==> config.mk <==
export PLATFORM = asap7
export DESIGN_NAME = gf16_inv_gen_flat
export DESIGN_NICKNAME = d
export VERILOG_FILES = /design/src/rtl/gf16_pkg.sv /design/src/rtl/gf16_inv_gen_if.sv /design/src/rtl/gf16_sqmul.sv /design/src/rtl/gf16_inv_gen.sv /design/src/flat_wrapper.sv
export SDC_FILE = /design/constraint.sdc
export NUM_CORES = 1
export LEC_CHECK = 0
export BUFFER_PORTS_ARGS = -buffer_cell BUFx2_ASAP7_75t_R
export CAP_MARGIN = 20
export CORE_AREA = 1 1 14.8 15
export CORNER = BC
export CTS_CLUSTER_SIZE = 24
export DETAILED_ROUTE_END_ITERATION = 7
export DIE_AREA = 0 0 15.8 16
export GPL_ROUTABILITY_DRIVEN = 1
export GPL_TIMING_DRIVEN = 0
export PLACE_DENSITY = 0.83
export SYNTH_ARGS = -nofsm -noshare
export SYNTH_HDL_FRONTEND = slang
export SYNTH_SLANG_ARGS = --single-unit
==> constraint.sdc <==
# times in ps, capacitances in fF
create_clock -name clk -period 480 [get_ports clk]
set_clock_uncertainty 10 [all_clocks]
set_input_delay 72 -clock clk [delete_from_list [all_inputs] [get_ports clk]]
set_output_delay 72 -clock clk [all_outputs]
set_load 3 [all_outputs]
==> src/rtl/gf16_pkg.sv <==
// gf16_pkg -- shared GF(2^16) definitions for the inversion responder and the
// multiplier array model.
//   Field: x^16 + x^12 + x^3 + x + 1 (POLY holds the low terms).
//   gf16_t is declared [0:15] so bit 0 carries x^15 and bit 15 carries x^0;
//   the numeric value of a vector therefore reads directly as the polynomial.
// Ports: none (package).
package gf16_pkg;

   localparam int          M           = 16;
   localparam logic [15:0] POLY        = 16'h100B;
   localparam logic [3:0]  N_ITER      = 4'd14;
   localparam logic [3:0]  N_ITER_FAST = 4'd7;

   typedef logic [0:M-1] gf16_t;

   typedef enum logic {
      IDLE,
      ITER
   } state_t;

   // Polynomial-basis multiply, MSB-first shift-and-add with reduction on
   // every shift so the partial product never exceeds 16 bits.
   function automatic gf16_t gf16_mul(gf16_t a, gf16_t b);
      logic [15:0] x;
      logic [15:0] y;
      logic [15:0] p;
      x = a;
      y = b;
      p = '0;
      for (int i = 15; i >= 0; i--) begin
         p = {p[14:0], 1'b0} ^ (p[15] ? POLY : 16'h0000);
         if (y[i]) begin
            p = p ^ x;
         end
      end
      return gf16_t'(p);
   endfunction

   function automatic gf16_t gf16_sq(gf16_t a);
      return gf16_mul(a, a);
   endfunction

endpackage

==> src/rtl/gf16_inv_gen_if.sv <==
// gf16_inv_gen_if -- request/response bundle between the polynomial divider
// (master) and the GF(2^16) inversion responder (slave).
//   inv_en    : enable, low aborts and idles the responder
//   inv_trg   : one-cycle start strobe
//   inv_in    : operand
//   inv_r_dat : inverse, held until the next completion
//   inv_busy  : responder is iterating
//   inv_done  : one-cycle pulse when inv_r_dat updates
interface gf16_inv_gen_if;
   import gf16_pkg::*;

   logic  inv_en;
   logic  inv_trg;
   gf16_t inv_in;
   gf16_t inv_r_dat;
   logic  inv_busy;
   logic  inv_done;

   modport master (
      output inv_en, inv_trg, inv_in,
      input  inv_r_dat, inv_busy, inv_done
   );

   modport slave (
      input  inv_en, inv_trg, inv_in,
      output inv_r_dat, inv_busy, inv_done
   );

endinterface

==> src/rtl/gf16_sqmul.sv <==
// gf16_sqmul -- combinational exponentiation step y = r^2 * a in GF(2^16).
// Ports:
//   r : running accumulator
//   a : base operand
//   y : r*r*a reduced modulo the field polynomial
module gf16_sqmul
   import gf16_pkg::*;
(
   input  gf16_t r,
   input  gf16_t a,
   output gf16_t y
);

   assign y = gf16_mul(gf16_sq(r), a);

endmodule

==> src/rtl/gf16_inv_gen.sv <==
// gf16_inv_gen -- GF(2^16) inversion responder computing a^(2^16-2).
// Each step maps acc -> acc^2 * a, so after k steps the exponent is
// 2^(k+1)-1; fourteen steps give 2^15-1 and one final squaring gives
// 2^16-2 = a^-1 (operand 0 maps to 0).
// Ports:
//   clk : rising-edge clock
//   rst : synchronous active-high reset
//   inv : gf16_inv_gen_if slave modport (inv_en/inv_trg/inv_in in,
//         inv_r_dat/inv_busy/inv_done out)
// Build option: GF16_INV_FAST_EN chains two steps per cycle, so the
// iteration takes 7 cycles instead of 14 (latency 8 instead of 15).
module gf16_inv_gen
   import gf16_pkg::*;
(
   input logic          clk,
   input logic          rst,
   gf16_inv_gen_if.slave inv
);

`ifdef GF16_INV_FAST_EN
   localparam bit FAST = 1'b1;
`else
   localparam bit FAST = 1'b0;
`endif
   localparam logic [3:0] LAST = FAST ? N_ITER_FAST : N_ITER;

   state_t     state, state_next;
   gf16_t      base, base_next;
   gf16_t      acc, acc_next;
   logic [3:0] cnt, cnt_next;
   gf16_t      r_dat, r_dat_next;
   logic       done, done_next;
   gf16_t      step;

`ifdef GF16_INV_FAST_EN
   gf16_t mid;

   gf16_sqmul u_sqmul0 (.r(acc), .a(base), .y(mid));
   gf16_sqmul u_sqmul1 (.r(mid), .a(base), .y(step));
`else
   gf16_sqmul u_sqmul0 (.r(acc), .a(base), .y(step));
`endif

   // State and datapath registers; reset discards any operation in flight.
   always_ff @(posedge clk) begin
      if (rst) begin
         state <= IDLE;
         base  <= '0;
         acc   <= '0;
         cnt   <= '0;
         r_dat <= '0;
         done  <= 1'b0;
      end else begin
         state <= state_next;
         base  <= base_next;
         acc   <= acc_next;
         cnt   <= cnt_next;
         r_dat <= r_dat_next;
         done  <= done_next;
      end
   end

   // Next-state logic. Disable wins over everything, a trigger restarts
   // even mid-iteration (so a pending result is never published), and the
   // terminal count performs the final squaring into the result register.
   always_comb begin
      state_next = state;
      base_next  = base;
      acc_next   = acc;
      cnt_next   = cnt;
      r_dat_next = r_dat;
      done_next  = 1'b0;

      if (!inv.inv_en) begin
         state_next = IDLE;
      end else if (inv.inv_trg) begin
         base_next  = inv.inv_in;
         acc_next   = inv.inv_in;
         cnt_next   = '0;
         state_next = ITER;
      end else if (state == ITER) begin
         if (cnt == LAST) begin
            r_dat_next = gf16_sq(acc);
            done_next  = 1'b1;
            state_next = IDLE;
         end else begin
            acc_next = step;
            cnt_next = cnt + 4'd1;
         end
      end
   end

   assign inv.inv_r_dat = r_dat;
   assign inv.inv_busy  = (state == ITER);
   assign inv.inv_done  = done;

endmodule

==> src/flat_wrapper.sv <==
// flat-port wrapper written by rule: the top's interface ports become plain ports
module gf16_inv_gen_flat import gf16_pkg::*;
  (clk, rst, inv_inv_en, inv_inv_trg, inv_inv_in, inv_inv_r_dat, inv_inv_busy, inv_inv_done);
  gf16_inv_gen_if inv_i ();
  input logic clk;
  input logic rst;
  input wire logic [$bits(inv_i.inv_en)-1:0] inv_inv_en;
  input wire logic [$bits(inv_i.inv_trg)-1:0] inv_inv_trg;
  input wire logic [$bits(inv_i.inv_in)-1:0] inv_inv_in;
  output wire logic [$bits(inv_i.inv_r_dat)-1:0] inv_inv_r_dat;
  output wire logic [$bits(inv_i.inv_busy)-1:0] inv_inv_busy;
  output wire logic [$bits(inv_i.inv_done)-1:0] inv_inv_done;
  assign inv_i.inv_en = inv_inv_en;
  assign inv_i.inv_trg = inv_inv_trg;
  assign inv_i.inv_in = inv_inv_in;
  assign inv_inv_r_dat = inv_i.inv_r_dat;
  assign inv_inv_busy = inv_i.inv_busy;
  assign inv_inv_done = inv_i.inv_done;
  gf16_inv_gen u_core (.clk(clk), .rst(rst), .inv(inv_i));
endmodule
==> run metrics, run 1 <==
Final WS setup=46.34 ps; synthesis warning total=1; post-synthesis register bit count=54; Fmax achieved=2306 MHz; Final GP Congestion=0.6565; Required @ worst endpoint=507 ps; wl on M2=1.030 mm; Final Cycle Share=90.35%; global-route wire length before repair=4.347 mm; fraction of layout cells with a size suffix above 1=63.42%; Die Height=16 um; Top Family by Delay on Critical Path=XOR/XNOR gates; Die Wd=15.80 um; Clock Latency Late Sink=45 ps; DRT antenna net count=0; routing usage on M2=33.01%; post-cts sizing count=0; Core Rows=51; DRT Wirelength=3.009 mm; Synth async-reset ratio=0%; Post-DP Area=123.9 um^2; GR Util M3=29.23%; max-slew violation count=0; RSZ-0062 raised after global routing=false; gate count of the mapped netlist=943; core area=189.6 um^2; Max-slew headroom=73.99%; Worst-Margin Slew=83.22 ps; Clock transition at path regs=21 ps; Layout area overhead=5.354%; ys flop type=DFFHQNx1; setup TNS=0 ps; Synth cell types=30; most frequent cells after synthesis=260 x XNOR2x2, 115 x NOR2x1, 88 x OA211x2, 71 x AND2x2, 63 x BUFx2; clock root buffer=BUFx4; M4 track demand over resource=2.483%; Hold Crit Class=input port to flip-flop; CP endpoint kind=flip-flop; H-tree level count=2; Post-CTS Setup Inserts=0; crit-path cells=XNOR2x1 > XOR2x2 > XNOR2x2 > XNOR2x2 > BUFx3 > NOR2x1 > XNOR2x2 > XNOR2x2 > XNOR2x2 > XNOR2x2 > XNOR2x2 > NAND2x1 > AO32x1; WL M4=397 um; Net Count, Synth=963; top cells by area, synth=XNOR2x2 35%, DFFHQNx1 13%, OA211x2 8.7%; CTS tree=built; Final HPWL DP=2.280 mm; count of final setup violators=0; Cell Area, Synth=118.2 um^2; hold_buf cts=0; CP max-delay cell=DFFHQNx1; Most Frequent Cell on Critical Path=XNOR2x2; fin nets=1007; initial core utilization=62.33%; diodes inserted=0; Worst Path Arrival=461 ps; top-count cell post-synth=XNOR2x2; via density per instance=7.853; Total GRT Usage=14.08%; Synth area leader=XNOR2x2; initial DRC count=181; outcome=finished, final reports clean; post-route cell area=124.5 um^2; Clock Path Buffers=2; TritonRoute pass-1 iters=4; Synth top area share=35.28%; crit path kind=flip-flop to flip-flop; Vias=8552; GRT busiest layer=M2; sequential fraction of the synthesis area=13.32%; pin count of the biggest net entering global routing=15; Tmin final=433.7 ps; routed wl M3=1.499 mm; crit start category=flip-flop; # fillers=1015; delay of the slowest critical-path stage=55 ps; Top-Level Pins=38; GRT overflow=0; Hold Worst Slack=25.88 ps; via count of the first global-routing pass=7495; die area=252.8 um^2; CTS sink count=54; DRC=0; pre-CTS setup slack=53.30 ps; CP max FO=10; MaxCap Viol Count=0; WL/cell=2.763 um; worst path bufs/invs=1; clock buffer count from CTS=5; PortBufs=37; average cell area after synthesis=0.1253 um^2; hold violation total from the final report=0
-- path summary, 6_finish.rpt --
check,start,end,slack (ps),cells past startpoint
worst max-delay path,u_core.acc[13]$_SDFFE_PP0P_,u_core.acc[12]$_SDFFE_PP0P_,46,13
worst min-delay path,rst,u_core.acc[8]$_SDFFE_PP0P_,26,2
worst max register to register,u_core.acc[13]$_SDFFE_PP0P_,u_core.acc[12]$_SDFFE_PP0P_,46,13
worst min register to register,u_core.cnt[2]$_SDFFE_PP0P_,u_core.cnt[2]$_SDFFE_PP0P_,39,2
-- state kept, by name, summed over array words and instances (netlist names) --
| register | count |
|---|---|
| u_core.acc | 16 |
| u_core.base | 16 |
| u_core.cnt | 4 |
| u_core.inv.inv_busy | 1 |
| u_core.inv.inv_done | 1 |
| u_core.inv.inv_r_dat | 16 |
-- logic make-up after synthesis --
family          after synthesis  share of synthesized area [%]
flops                        54                          13.32
buf+inv                     119                          6.230
xor+xnor                    281                          38.23
compound gates              182                          19.18
simple gates                307                          23.03
-- final cells by class --
cell class / instances / area, um^2 / area share, %
buffer: 69 / 5.176 / 4.157
clock buffer: 7 / 0.6561 / 0.5269
inverter: 50 / 2.187 / 1.756
multi-input combinational: 770 / 95.08 / 76.36
sequential: 54 / 15.75 / 12.65
tap: 102 / 2.974 / 2.389
timing repair buffer: 37 / 2.697 / 2.166
-- through the flow --
step	std cells	utilization (%)
after global placement	1082	65.32
final	1089	65.67
after CTS	1089	65.67
after floorplan	943	-
after detailed placement	1082	65.32
after global routing	1089	65.67
-- placed cells by master (no fill, tap or decap) --
| master | n |
|---|---|
| AO22x1 | 2 |
| BUFx3 | 5 |
| AND4x1 | 1 |
| OA21x2 | 21 |
| NOR2x1 | 115 |
| NOR3x1 | 4 |
| OAI21x1 | 7 |
| OR4x1 | 3 |
| AO211x2 | 14 |
| OR3x1 | 18 |
| AOI211x1 | 3 |
| AND3x1 | 8 |
| AO32x1 | 10 |
| OAI22x1 | 2 |
| XOR2x2 | 13 |
| AND2x2 | 71 |
| AOI22x1 | 1 |
| XNOR2x2 | 260 |
| OR2x2 | 45 |
| AOI21x1 | 6 |
| INVx1 | 50 |
| AND3x2 | 1 |
| AO21x1 | 17 |
| AO221x1 | 11 |
| XNOR2x1 | 8 |
| BUFx2 | 102 |
| BUFx4 | 5 |
| DFFHQNx1 | 54 |
| BUFx6f | 1 |
| OA211x2 | 88 |
| NAND2x1 | 41 |
-- routing by layer --
metal / vias to the layer above / share of wire, %
M7: - / 0
M6: 0 / 0
M5: 0 / 2.7
M4: 68 / 13
M3: 719 / 50
M2: 4610 / 34
M1: 3155 / -
-- worst register-to-register path, stage by stage (launching register included) --
cell	delay [ps]
DFFHQNx1	55
XNOR2x1	45
XOR2x2	46
XNOR2x2	31
XNOR2x2	40
BUFx3	32
NOR2x1	15
XNOR2x2	27
XNOR2x2	21
XNOR2x2	25
XNOR2x2	23
XNOR2x2	28
NAND2x1	9
AO32x1	20
Power of run 1 is left out: the tool's default activity adds up to more than one toggle a clock period on the data nets, which glitch-free logic cannot reach.
==> run 2: changes to the inputs <==
--- a/config.mk
+++ b/config.mk
@@ -7,14 +7,16 @@
 export LEC_CHECK = 0
 export BUFFER_PORTS_ARGS = -buffer_cell BUFx2_ASAP7_75t_R
 export CAP_MARGIN = 20
-export CORE_AREA = 1 1 14.8 15
+export CELL_PAD_IN_SITES_DETAIL_PLACEMENT = 1
+export CELL_PAD_IN_SITES_GLOBAL_PLACEMENT = 1
+export CORE_AREA = 1 1 16.4 16.6
 export CORNER = BC
 export CTS_CLUSTER_SIZE = 24
 export DETAILED_ROUTE_END_ITERATION = 7
-export DIE_AREA = 0 0 15.8 16
+export DIE_AREA = 0 0 17.4 17.6
 export GPL_ROUTABILITY_DRIVEN = 1
 export GPL_TIMING_DRIVEN = 0
-export PLACE_DENSITY = 0.83
+export PLACE_DENSITY_LB_ADDON = 0.1
 export SYNTH_ARGS = -nofsm -noshare
 export SYNTH_HDL_FRONTEND = slang
 export SYNTH_SLANG_ARGS = --single-unit
==> run metrics, run 2 (synthesis gave the netlist of run 1 again) <==
WL M4=286 um (-28%); Hold Worst Slack=25.60 ps (-0.2808 ps); CP max FO=10 (unchanged); Die Height=17.60 um (+10%); Clock Latency Late Sink=44 ps (about the same); Post-CTS Setup Inserts=0 (unchanged); Worst Path Arrival=460 ps (about the same); delay of the slowest critical-path stage=54 ps (about the same); DRC=0 (unchanged); CTS tree=built; RSZ-0062 raised after global routing=false; fraction of layout cells with a size suffix above 1=63.46% (about the same); Layout area overhead=5.885%; Max Used Layer=M5; Clock Path Buffers=2 (unchanged); wl on M2=1.425 mm (+38%); WL/cell=3.137 um (+14%); clock buffer count from CTS=5 (unchanged); Max-slew headroom=75.71% (+1.7 points); H-tree level count=2 (unchanged); core area=236.0 um^2 (+24%); CP endpoint kind=flip-flop; crit start category=flip-flop; Total GRT Usage=13.62% (-0.46 points); commonest non-fill, non-tap cell in the layout=XNOR2x2; Final WS setup=43.53 ps (-2.811 ps); Most Frequent Cell on Critical Path=XNOR2x2; Final HPWL DP=2.601 mm (+14%); CTS sink count=54 (unchanged); global-route wire length before repair=4.928 mm (+13%); hold violation total from the final report=0 (unchanged); hold_buf cts=0 (unchanged); via count of the first global-routing pass=7752 (+3.4%); Required @ worst endpoint=503 ps (-4 ps); initial core utilization=50.07% (-12 points); Core Rows=57 (+12%); die area=306.2 um^2 (+21%); routed wl M3=1.706 mm (+14%); Tmin final=436.5 ps (+2.811 ps); CP max-delay cell=DFFHQNx1; GRT overflow=0 (unchanged); pin count of the biggest net entering global routing=16 (+1); diodes inserted=0 (unchanged); Worst-Margin Slew=77.72 ps (-5.504 ps); DRT antenna net count=0 (unchanged); MaxCap Viol Count=0 (unchanged); most frequent cells in the layout=260 x XNOR2x2, 115 x NOR2x1, 101 x BUFx2; outcome=finished, final reports clean; crit-path cells=XNOR2x1 > XOR2x2 > XNOR2x2 > BUFx3 > OA211x2 > NOR2x1 > XNOR2x2 > XNOR2x2 > XNOR2x2 > XNOR2x2 > XNOR2x2 > OA211x2 > AOI211x1; DRT Wirelength=3.457 mm (+15%); Top-Level Pins=38 (unchanged); Final Cycle Share=90.93% (+0.59 points); TritonRoute pass-1 iters=4 (unchanged); fin nets=1007 (unchanged); Hold Crit Class=input port to flip-flop; max-slew violation count=0 (unchanged); initial DRC count=163 (-9.9%); Clock transition at path regs=22 ps (about the same); Final GP Congestion=0.6130 (-6.6%); PortBufs=37 (unchanged); post-cts sizing count=0 (unchanged); setup TNS=0 ps (unchanged); count of final setup violators=0 (unchanged); Fmax achieved=2291 MHz (-0.64%); clock root buffer=BUFx4; pre-CTS setup slack=50.55 ps (-2.748 ps); via density per instance=7.892 (+0.50%); Vias=8697 (+1.7%); Die Wd=17.40 um (+10%); crit path kind=flip-flop to flip-flop
run 2: cell types whose count changed in the layout (fill, tap and decap cells not counted):
cell,delta
BUFx12,+1
BUFx4f,+1
BUFx2,-1
run 2: stage by stage:
step / util [%] / instance area (um^2) / cells
6_report: 53.02 / 125.1 / 1102
5_1_grt: 53.02 / 125.1 / 1102
4_1_cts: 53.02 / 125.1 / 1102
3_5_place_dp: 52.63 / 124.2 / 1094
3_3_place_gp: 52.63 / 124.2 / 1094
2_1_floorplan: - / 118.2 / 943
run 2: metal layers:
metal | global-route usage, % | vias to the layer above
M7 | 0 | -
M6 | 0 | 0
M5 | 1.485 | 0
M4 | 1.751 | 39
M3 | 28.77 | 484
M2 | 33.41 | 5018
M1 | - | 3156
run 2: area by class of cell:
cell class	instances	area, um^2
sequential	54	15.75
tap	114	3.324
fill	1699	110.9
inverter	50	2.187
multi-input combinational	770	95.08
buffer	69	5.176
clock buffer	8	0.9331
timing repair buffer	37	2.697
run 2: final timing paths:
| check | to | cells after the start | slack [ps] | startpoint |
|---|---|---|---|---|
| max | u_core.acc[15]$_SDFFE_PP0P_ | 13 | 44 | u_core.acc[13]$_SDFFE_PP0P_ |
| min | u_core.acc[8]$_SDFFE_PP0P_ | 2 | 26 | rst |
| max reg2reg | u_core.acc[15]$_SDFFE_PP0P_ | 13 | 44 | u_core.acc[13]$_SDFFE_PP0P_ |
| min reg2reg | u_core.acc[8]$_SDFFE_PP0P_ | 2 | 38 | u_core.acc[8]$_SDFFE_PP0P_ |
run 2: worst max-delay path: cells and delay by family (launching register included):
kind	cells	cell delay, ps
compound gates	3	65
xor+xnor	8	256
buf+inv	1	24
flops	1	54
simple gates	1	8
Power of run 2 is left out for the same reason.
==> run 3: changes to the inputs <==
--- a/config.mk
+++ b/config.mk
@@ -9,14 +9,16 @@
 export CAP_MARGIN = 20
 export CELL_PAD_IN_SITES_DETAIL_PLACEMENT = 1
 export CELL_PAD_IN_SITES_GLOBAL_PLACEMENT = 1
-export CORE_AREA = 1 1 16.4 16.6
+export CORE_AREA = 1 1 16.7 16.9
 export CORNER = BC
 export CTS_CLUSTER_SIZE = 24
 export DETAILED_ROUTE_END_ITERATION = 7
-export DIE_AREA = 0 0 17.4 17.6
+export DIE_AREA = 0 0 17.7 17.9
 export GPL_ROUTABILITY_DRIVEN = 1
 export GPL_TIMING_DRIVEN = 0
 export PLACE_DENSITY_LB_ADDON = 0.1
 export SYNTH_ARGS = -nofsm -noshare
 export SYNTH_HDL_FRONTEND = slang
+export SYNTH_HIERARCHICAL = 1
+export SYNTH_MINIMUM_KEEP_SIZE = 0
 export SYNTH_SLANG_ARGS = --single-unit
==> run metrics, run 3 <==
outcome=finished, final reports clean; Final GP Congestion=0.5668 (-7.5%); setup TNS=0 ps (unchanged); post-cts sizing count=0 (unchanged); clock root buffer=BUFx4; Cell Area, Synth=123.2 um^2 (+4.3%); CP max FO=10 (unchanged); most frequent cells after synthesis=244 x XNOR2x2, 176 x AND2x2, 101 x NAND2x1, 77 x INVx1, 65 x XNOR2x1; Final Cycle Share=93.47% (+2.5 points); CTS sink count=54 (unchanged); Die Wd=17.70 um (+1.7%); hold violation total from the final report=0 (unchanged); DRT antenna net count=0 (unchanged); Synth area leader=XNOR2x2; initial core utilization=50.26% (+0.18 points); fraction of layout cells with a size suffix above 1=59.44% (-4.0 points); clock buffer count from CTS=5 (unchanged); Total GRT Usage=11.19% (-2.4 points); top cells by area, synth=XNOR2x2 32%, DFFHQNx1 13%, AND2x2 12%; pin count of the biggest net entering global routing=18 (+2); ys flop type=DFFHQNx1; Post-CTS Setup Inserts=0 (unchanged); Required @ worst endpoint=508 ps (+4 ps); Hold Crit Class=input port to flip-flop; commonest non-fill, non-tap cell in the layout=XNOR2x2; pre-CTS setup slack=33.08 ps (-17.47 ps); via count of the first global-routing pass=7436 (-4.1%); DRT Wirelength=2.983 mm (-14%); MaxCap Viol Count=0 (unchanged); Die Height=17.90 um (+1.7%); WP depth=15 (+2); PortBufs=37 (unchanged); count of final setup violators=0 (unchanged); Synth cell types=30 (unchanged); Core Rows=58 (+1.8%); average cell area after synthesis=0.1247 um^2 (-0.47%); r2r worst-path depth=15 (+2); top-count cell post-synth=XNOR2x2; core area=245.2 um^2 (+3.9%); global-route wire length before repair=4.382 mm (-11%); # fillers=1781 (+4.8%); worst path bufs/invs=3 (+2); Synth async-reset ratio=0% (unchanged); Synth top area share=31.75% (-3.5 points); max-slew violation count=0 (unchanged); CTS tree=built; die area=316.8 um^2 (+3.5%); crit start category=flip-flop; delay of the slowest critical-path stage=58 ps (+3 ps); DRC=0 (unchanged); Top-Level Pins=38 (unchanged); Final HPWL DP=2.319 mm (-11%); Max-slew headroom=77.63% (+1.9 points); crit path kind=flip-flop to flip-flop; Vias=8176 (-6.0%); Clock transition at path regs=25 ps (+3 ps); WL/cell=2.596 um (-17%); CP endpoint kind=flip-flop; hold_buf cts=0 (unchanged); RSZ-0062 raised after global routing=false; hold path depth=2 (unchanged); TritonRoute pass-1 iters=4 (unchanged); Net Count, Synth=1008 (+4.7%); diodes inserted=0 (unchanged); crit-path cells=INVx1 > BUFx6f > XNOR2x1 > XOR2x2 > XNOR2x2 > BUFx3 > NAND2x1 > XNOR2x2 > XNOR2x1 > XNOR2x2 > XNOR2x2 > XNOR2x1 > XNOR2x1 > AO21x1 > OA211x2; GRT overflow=0 (unchanged); gate count of the mapped netlist=988 (+4.8%); Top Family by Delay on Critical Path=XOR/XNOR gates; post-synthesis register bit count=54 (unchanged); initial DRC count=158 (-3.1%); Final WS setup=31.36 ps (-12.16 ps); H-tree level count=2 (unchanged); Clock Latency Late Sink=47 ps (+2 ps); Tmin final=448.6 ps (+12.16 ps); CP max-delay cell=DFFHQNx1; synthesis warning total=34 (+33); Worst-Margin Slew=71.58 ps (-6.142 ps); Worst Path Arrival=476 ps (+17 ps); via density per instance=7.116 (-9.8%); fin nets=1052 (+4.5%); Layout area overhead=5.761%; most frequent cells in the layout=244 x XNOR2x2, 176 x AND2x2, 101 x NAND2x1; Clock Path Buffers=2 (unchanged); sequential fraction of the synthesis area=12.78% (-0.55 points); Fmax achieved=2229 MHz (-2.7%)
==> run 3: final cells by class <==
| class | count | area, um^2 | share of cell area, % |
|---|---|---|---|
| clock inverters | 2 | 0.3937 | 0.3020 |
| multi-input cells | 785 | 98.18 | 75.32 |
| well taps | 116 | 3.383 | 2.595 |
| repair buffers | 37 | 2.697 | 2.069 |
| flip-flops and latches | 54 | 15.75 | 12.08 |
| inverters | 77 | 3.368 | 2.584 |
| plain buffers | 72 | 5.949 | 4.564 |
| clock buffers | 6 | 0.6269 | 0.4810 |
==> run 3: cells by family (layout without fill, tap and decap cells) <==
group,after synthesis,after routing,share of synthesized area [%]
AO/OA/AOI/OAI,141,141,13.65
XOR/XNOR,327,327,43.33
buffers and inverters,149,194,7.559
flip-flops,54,54,12.78
AND/OR/NAND/NOR,317,317,22.68
==> run 3: path summary, 6_finish.rpt <==
path | startpoint | end | slack [ps]
max | u_core/acc[15]$_SDFFE_PP0P_ | u_core/acc[12]$_SDFFE_PP0P_ | 31
min | rst | u_core/cnt[1]$_SDFFE_PP0P_ | 25
max reg2reg | u_core/acc[15]$_SDFFE_PP0P_ | u_core/acc[12]$_SDFFE_PP0P_ | 31
min reg2reg | u_core/inv.inv_r_dat[10]$_SDFFE_PP0P_ | u_core/inv.inv_r_dat[10]$_SDFFE_PP0P_ | 47
==> run 3: stage by stage <==
step | instances | utilization [%] | instance area (um^2) | hold WS, ps
after global placement | 1141 | 52.73 | 129.3 | 45.69
after detailed placement | 1141 | 52.73 | 129.3 | 46.45
after global routing | 1149 | 53.15 | 130.3 | 22.98
after CTS | 1149 | 53.15 | 130.3 | 24.58
final | 1149 | 53.15 | 130.3 | 25.11
after floorplan | 988 | - | 123.2 | 42.80
==> run 3: per-layer routing <==
metal / global-route usage, % / up-vias / wire length (um)
M5: 1.120 / 0 / 21
M4: 0.8400 / 15 / 118
M7: 0 / - / 0
M3: 25.36 / 266 / 1581
M6: 0 / 0 / 0
M1: - / 3120 / -
M2: 26.15 / 4775 / 1262
Power of run 3 is left out for the same reason.
